$ cat src/rtl/bblock.sv
// -----------------------------------------------------------------------------
// bblock: five-way modular redundancy cell with a majority voter.
//
// Each cycle the data bit x is captured into five replica registers. Replica i
// is inverted when its fault-inject input g<i> is high. The registered replicas
// feed a combinational 3-of-5 majority voter. Per-replica disagreement flags
// and a registered fault count are reported alongside the voted result.
//
// Ports:
//   clk   in   1  rising-edge clock
//   rst   in   1  synchronous active-high reset (clears replicas and count)
//   x     in   1  data bit to replicate
//   g1-g5 in   1  fault inject per replica (1 = replica inverted)
//   A     out  1  majority of the five replicas
//   mis   out  5  bit i-1 set when replica i disagrees with A
//   fcnt  out  3  number of faulted replicas captured on the last edge (0..5)
//   unc   out  1  set when fcnt >= 3, i.e. the vote is overturned
//
// Every output depends only on registers, so the latency from any input to any
// output is exactly one clock.
// -----------------------------------------------------------------------------
module bblock (
    input  logic       clk,
    input  logic       rst,
    input  logic       x,
    input  logic       g1,
    input  logic       g2,
    input  logic       g3,
    input  logic       g4,
    input  logic       g5,
    output logic       A,
    output logic [4:0] mis,
    output logic [2:0] fcnt,
    output logic       unc
);

    // Number of set bits in a 5-bit vector.
    function automatic logic [2:0] popcount5(input logic [4:0] v);
        logic [2:0] n;
        n = 3'd0;
        for (int i = 0; i < 5; i++) begin
            n = n + {2'b00, v[i]};
        end
        return n;
    endfunction

    // 3-of-5 majority.
    function automatic logic majority5(input logic [4:0] v);
        return (popcount5(v) >= 3'd3);
    endfunction

    logic [4:0] g_vec;
    logic [4:0] r_p1;
    logic [2:0] fcnt_p1;

    assign g_vec = {g5, g4, g3, g2, g1};

    // Stage p0 -> p1: capture replicas and fault count.
    // The replicas hold the redundant data themselves, so reset clears them as
    // well as the count; this gives the defined all-zero output after reset.
    always_ff @(posedge clk) begin
        if (rst) begin
            r_p1    <= 5'b00000;
            fcnt_p1 <= 3'd0;
        end else begin
            r_p1    <= {5{x}} ^ g_vec;
            fcnt_p1 <= popcount5(g_vec);
        end
    end

    // Stage p1 outputs: vote and diagnostics, purely from registered state.
    always_comb begin
        A    = majority5(r_p1);
        mis  = r_p1 ^ {5{A}};
        fcnt = fcnt_p1;
        unc  = (fcnt_p1 >= 3'd3);
    end

endmodule

$ cat config.mk
export PLATFORM = asap7
export DESIGN_NAME = bblock
export DESIGN_NICKNAME = d
export VERILOG_FILES = /design/src/rtl/bblock.sv
export SDC_FILE = /design/constraint.sdc
export NUM_CORES = 1
export LEC_CHECK = 0
export BUFFER_PORTS_ARGS = -buffer_cell BUFx2_ASAP7_75t_R
export CAP_MARGIN = 0
export CORE_MARGIN = 2
export CORE_UTILIZATION = 30
export CORNER = BC
export CTS_BUF_LIST = BUFx4_ASAP7_75t_R BUFx8_ASAP7_75t_R
export CTS_CLUSTER_DIAMETER = 15
export DETAILED_ROUTE_END_ITERATION = 7
export GPL_TIMING_DRIVEN = 1
export PLACE_DENSITY = 0.55
export SLEW_MARGIN = 20
export SYNTH_ARGS = -nofsm -noshare
export SYNTH_HDL_FRONTEND = slang
export SYNTH_SLANG_ARGS = --single-unit
$ cat constraint.sdc
# times in ps, capacitances in fF
create_clock -name clk -period 210 [get_ports clk]
set_clock_uncertainty 15 [all_clocks]
set_input_delay 21 -clock clk [delete_from_list [all_inputs] [get_ports clk]]
set_output_delay 21 -clock clk [all_outputs]
set_load 0.5 [all_outputs]
==> results.md, run 1 <==
* Seq/Total Area, Yosys at 0.346
* Wire length per cell at just under 1 um
* GRT Residual Overflow at 0
* Total Die Area at ~76 um^2
* IO buf count at 17
* Vias at 400
* Max-slew violation count at 0
* RSZ-0062 raised after global routing: yes
* FP Rows at 16
* Vias in the first global route at between 400 and 500
* Clock sinks at 8
* 1st-pass router iterations at 2
* Syn Area/Cell at around 0.13 um^2
* Die Wd at between 8 and 9 um
* Syn. warnings at 1
* Crit-path cells: FAx1 -> BUFx3 -> AOI21x1 -> AO21x2 -> XOR2x1 -> BUFx3
* Final Power at 191 uW
* Initial Util at 0.336
* Io pins at 18
* DR vias/cell at about 3.6
* CTS clk-pin slew, worst paths at approximately 9 ps
* Root buf cell: BUFx4
* CP top delay family: adder cells
* # setup viols final at 6
* P per Cell Area at a little under 20000 mW/mm^2
* Worst vdd ir at around 4300 uV
* Slew headroom at 0.814
* Critical path class: flip-flop to primary output
* DRC marker count from the first detailed-route iteration at 14
* Mapped Area at 6.74 um^2
* First-pass GRT wire length at roughly 190 um
* Layout cell share with drive strength beyond 1 at 0.577
* Final Critical Period at about 250 ps
* WP data arrival at 218 ps
* Required time of the critical path at between 150 and 200 ps
* Largest net degree at the start of global routing at 9
* Yosys cell types at 16
* CTS tree: done
* P_leak at between 0.006 and 0.007 uW
* Final hold viol count at 0
* Antenna viol nets, final at 0
* Crit path max fanout at 4
* CTS Buffer Depth at 2
* Failing checks: negative setup slack
* Final #Nets at about 90
* Worst path max stage delay at ~49 ps
* Post-Route WL at approximately 110 um
* Buf/Inv on CP at 2
* Detail Placement HPWL at just over 100 um
* HP Class: primary input to flip-flop
* CP startpoint kind: flip-flop
* Critical Path Most Common Cell: BUFx3
* Chip height at roughly 8.7 um
* Tcrit/Tclk final at 1.21
* Max_cap viols at 0
* Final core utilization at 0.494
* Crit-path slowest cell: FAx1
* Antenna Cells at 0
* Worst slew pin tran at 59.6 ps
* DRC Markers at 0
* Final setup margin at -44.4 ps
* Setup TNS at -237 ps
* Setup crit end kind: primary output
* Area delta synth->final at 47.2%
* Tot GR Track Use at 0.0196
* Synthesis-stage register bit count at 8
* Fmax at between 3 and 4 GHz
* Run status: complete, but fails checks
* Num CTS Buffers at 3
* Cell count after synthesis at between 50 and 60
* Hold WS at between 0.4 and 0.5 ps
* GPL Wtd Cong at 0.488
* Syn nets at just over 60
* Htree depth at 1
* CORE AREA at about 20 um^2
routing by layer:
layer / GRT usage / vias to the layer above / wire length (um)
M1: - / 193 / -
M2: 0.0317 / 178 / 34
M3: 0.0340 / 21 / 46
M4: 0.0153 / 8 / 18
M5: 0.0176 / 0 / 6
M6: 0 / 0 / 0
M7: 0 / - / 0
Yosys cell counts (all sizes together):
master	number	share of area
INV	13	0.089
XOR2	9	0.22
DFFHQN	8	0.35
AND2	7	0.091
AO21	3	0.041
FA	3	0.091
AOI21	2	0.035
AND3	1	0.013
BUF	1	0.011
NAND2	1	0.013
OA211	1	0.017
OA21	1	0.015
OAI21	1	0.017
final cells by class:
| cell class | instances | area [um^2] |
|---|---|---|
| fill | 129 | 10.1 |
| multi-input combinational | 29 | 3.73 |
| sequential | 8 | 2.33 |
| timing repair buffer | 25 | 2.01 |
| tap | 32 | 0.933 |
| inverter | 13 | 0.598 |
| clock buffer | 3 | 0.306 |
cell usage in the layout (no fill, tap or decap), drive strengths merged:
master,n
BUF,28
INV,13
XOR2,9
DFFHQN,8
AND2,7
FA,3
AO21,3
AOI21,2
OAI21,1
OA211,1
NAND2,1
OA21,1
AND3,1
what timing repair did:
item,4_1_cts,5_1_grt
resized for setup,5,0
setup endpoints to repair,6,6
setup buffers,4,1
pin swaps,6,2
hold buffers,0,0
cells by family after synthesis:
logic type               after synthesis  synth area share
buffers and inverters                 14            0.0996
XOR/XNOR                               9             0.221
AND/OR/NAND/NOR                        9             0.117
AO/OA/AOI/OAI                          8             0.126
flip-flops                             8             0.346
adder cells (fa/ha/maj)                3            0.0909
power breakdown:
group          switching [uW]  internal, uW
clock                    17.6          33.9
combinational            26.4          44.8
sequential               3.70          64.9
path summary, 6_finish.rpt:
kind | cells past startpoint | slack, ps | startpoint | to
worst max-delay path | 6 | -44 | r_p1[1] | mis[0]
worst min-delay path | 3 | 0.4 | rst | fcnt[2]
stage by stage:
stage	std cells	area [um^2]	worst slack [ps]
final	110	9.91	-44.4
after global routing	110	9.91	-51.3
after CTS	110	9.91	-42.4
after detailed placement	104	9.27	-21.0
after global placement	104	9.27	-17.5
after floorplan	51	6.74	-4.20
registers in the layout, summed over array words and instances, names as in the netlist:
signal / count
fcnt: 3
r_p1: 5
Note: power is estimated with default switching activity, not from simulation.
==> run 2, diff against run 1 <==
Settings changed: MAX_ROUTING_LAYER set to M5.
==> results.md, run 2 (synthesis results as in run 1) <==
* RSZ-0062 raised after global routing: yes (unchanged)
* GR Layer Usage M4 at 0.0195 (was 0.0153)
* Global route hottest layer: M3 (unchanged)
* CTS Hold Bufs at 0 (unchanged)
* Chip height at 8.74 um (unchanged)
* # setup viols final at 6 (unchanged)
* Setup crit end kind: primary output (unchanged)
* Final setup margin at -44.3 ps (was -44.4 ps)
* Detail Placement HPWL at 101 um (unchanged)
* Vias in the first global route at 457 (was 449)
* Sw frac at 0.249 (about the same)
* M2 Resource Use GR at 0.0281 (was 0.0317)
* Hold Path End: fcnt[2] (unchanged)
* HP Start: rst (unchanged)
* WP data arrival at 218 ps (about the same)
* Antenna viol nets, final at 0 (unchanged)
* Commonest non-fill, non-tap cell in the layout: BUFx3 (unchanged)
* Failing checks: negative setup slack (unchanged)
* Critical path class: flip-flop to primary output (unchanged)
* Hold WS at 0.423 ps (was 0.422 ps)
* FP Rows at 16 (unchanged)
* Clock Power Share at 0.270 (was 0.269)
* Place WS at -21.0 ps (about the same)
* M3 usage at 0.0328 (was 0.0340)
* Die Wd at 8.74 um (unchanged)
* Post-Route WL at 106 um (unchanged)
* Max_cap viols at 0 (unchanged)
* DRC marker count from the first detailed-route iteration at 14 (unchanged)
* Num CTS Buffers at 3 (unchanged)
* P_leak at 0.00646 uW (unchanged)
* First-pass GRT wire length at 183 um (was 185 um)
* CTS Buffer Depth at 2 (unchanged)
* GPL Wtd Cong at 0.539 (was 0.488)
* Cell Int Power at 144 uW (about the same)
* Biggest register: r_p1 (unchanged)
* Multi-input logic area at 3.73 um^2 (unchanged)
* Max reg flops at 5 (unchanged)
* 1st-pass router iterations at 2 (unchanged)
* Switching pwr at 47.7 uW (about the same)
* Vias at 400 (unchanged)
* CP startpoint kind: flip-flop (unchanged)
* CTS clk-pin slew, worst paths at 9 ps (about the same)
* DRC Markers at 0 (unchanged)
* Final #Nets at 91 (unchanged)
* Total Die Area at 76.4 um^2 (unchanged)
* Antenna Cells at 0 (unchanged)
* Crit path max fanout at 4 (unchanged)
* Area delta synth->final at 47.2% (unchanged)
* Layout cell share with drive strength beyond 1 at 0.577 (unchanged)
* CTS tree: done (unchanged)
* GRT Residual Overflow at 0 (unchanged)
* Max-slew violation count at 0 (unchanged)
* Worst vdd ir at 4330 uV (about the same)
* Run status: complete, but fails checks (unchanged)
* Root buf cell: BUFx4 (unchanged)
* Tcrit/Tclk final at 1.21 (about the same)
* Combinational fraction of design power at 0.372 (about the same)
* Final hold viol count at 0 (unchanged)
* Final Power at 191 uW (about the same)
* Fmax at 3.93 GHz (about the same)
* Htree depth at 1 (unchanged)
* Most frequent cells in the layout: BUFx3, INVx1, BUFx2, DFFHQNx1, AND2x2 (unchanged)
* Part of the power in registers at 0.358 (about the same)
* Clock sinks at 8 (unchanged)
* Slew headroom at 0.814 (about the same)
* Io pins at 18 (unchanged)
* Largest net degree at the start of global routing at 9 (unchanged)
* HP Class: primary input to flip-flop (unchanged)
* Hold path depth at 3 (unchanged)
* Wire length per cell at 0.964 um (unchanged)
* IO buf count at 17 (unchanged)
* CORE AREA at 20.1 um^2 (unchanged)
* P per Cell Area at 19300 mW/mm^2 (about the same)
* Initial Util at 0.336 (unchanged)
* Reg area at 2.33 um^2 (unchanged)
* Required time of the critical path at 174 ps (about the same)
* Final Critical Period at 254 ps (about the same)
* Final core utilization at 0.494 (unchanged)
* Fill cells at 129 (unchanged)
* Worst slew pin tran at 59.6 ps (about the same)
* DR vias/cell at 3.64 (unchanged)
* Tot GR Track Use at 0.0256 (was 0.0196)
## run 2: cell counts in the layout (fill, tap and decap cells not counted)
Identical to the previous run, type by type.
## run 2: critical path, stage by stage, from the launching register on
cell	delay (ps)
DFFHQNx1	44
FAx1	49
BUFx3	19
AOI21x1	9
AO21x2	28
XOR2x1	20
BUFx3	14
## run 2: cell type report
| cell class | count | area share |
|---|---|---|
| clock buffers | 3 | 0.0309 |
| multi-input cells | 29 | 0.376 |
| inverters | 13 | 0.0603 |
| well taps | 32 | 0.0941 |
| repair buffers | 25 | 0.203 |
| flip-flops and latches | 8 | 0.235 |
## run 2: through the flow
stage / cell area (um^2) / cells / TNS [ps]
2_1_floorplan: 6.74 / 51 / -12.6
3_3_place_gp: 9.27 / 104 / -77.8
3_5_place_dp: 9.27 / 104 / -96.6
4_1_cts: 9.91 / 110 / -229
5_1_grt: 9.91 / 110 / -279
6_report: 9.91 / 110 / -237
## run 2: worst max-delay path by stage
stage                  from  slack [ps]      to
floorplan           r_p1[0]          -4  mis[0]
finish              r_p1[1]         -44  mis[0]
detailed placement  r_p1[0]         -21  mis[3]
global route        r_p1[1]         -51  mis[0]
global placement    r_p1[0]         -18  mis[1]
CTS                 r_p1[1]         -42  mis[3]
## run 2: repair_timing
item / CTS / global route
setup buffers: 4 / 1
hold endpoints to repair: 0 / 0
pin swaps: 6 / 2
endpoints found under the setup margin: 6 / 6
resized for setup: 5 / 0
## run 2: per-layer routing
| metal | vias up | share of wire | wire, um |
|---|---|---|---|
| M2 | 178 | 0.28 | 30 |
| M4 | 8 | 0.21 | 22 |
| M1 | 193 | - | - |
| M5 | 0 | 0.075 | 8 |
| M7 | - | 0 | 0 |
| M6 | 0 | 0 | 0 |
| M3 | 21 | 0.42 | 45 |
## run 2: power groups by stage
stage / logic (uW) / clock network (uW) / registers [uW]
detailed placement: 64.2 / 0 / 69.9
global placement: 63.9 / 0 / 70.0
finish: 71.2 / 51.6 / 68.6
CTS: 72.2 / 52.5 / 68.6
global route: 75.2 / 54.7 / 68.9
floorplan: 41.7 / 0 / 70.4
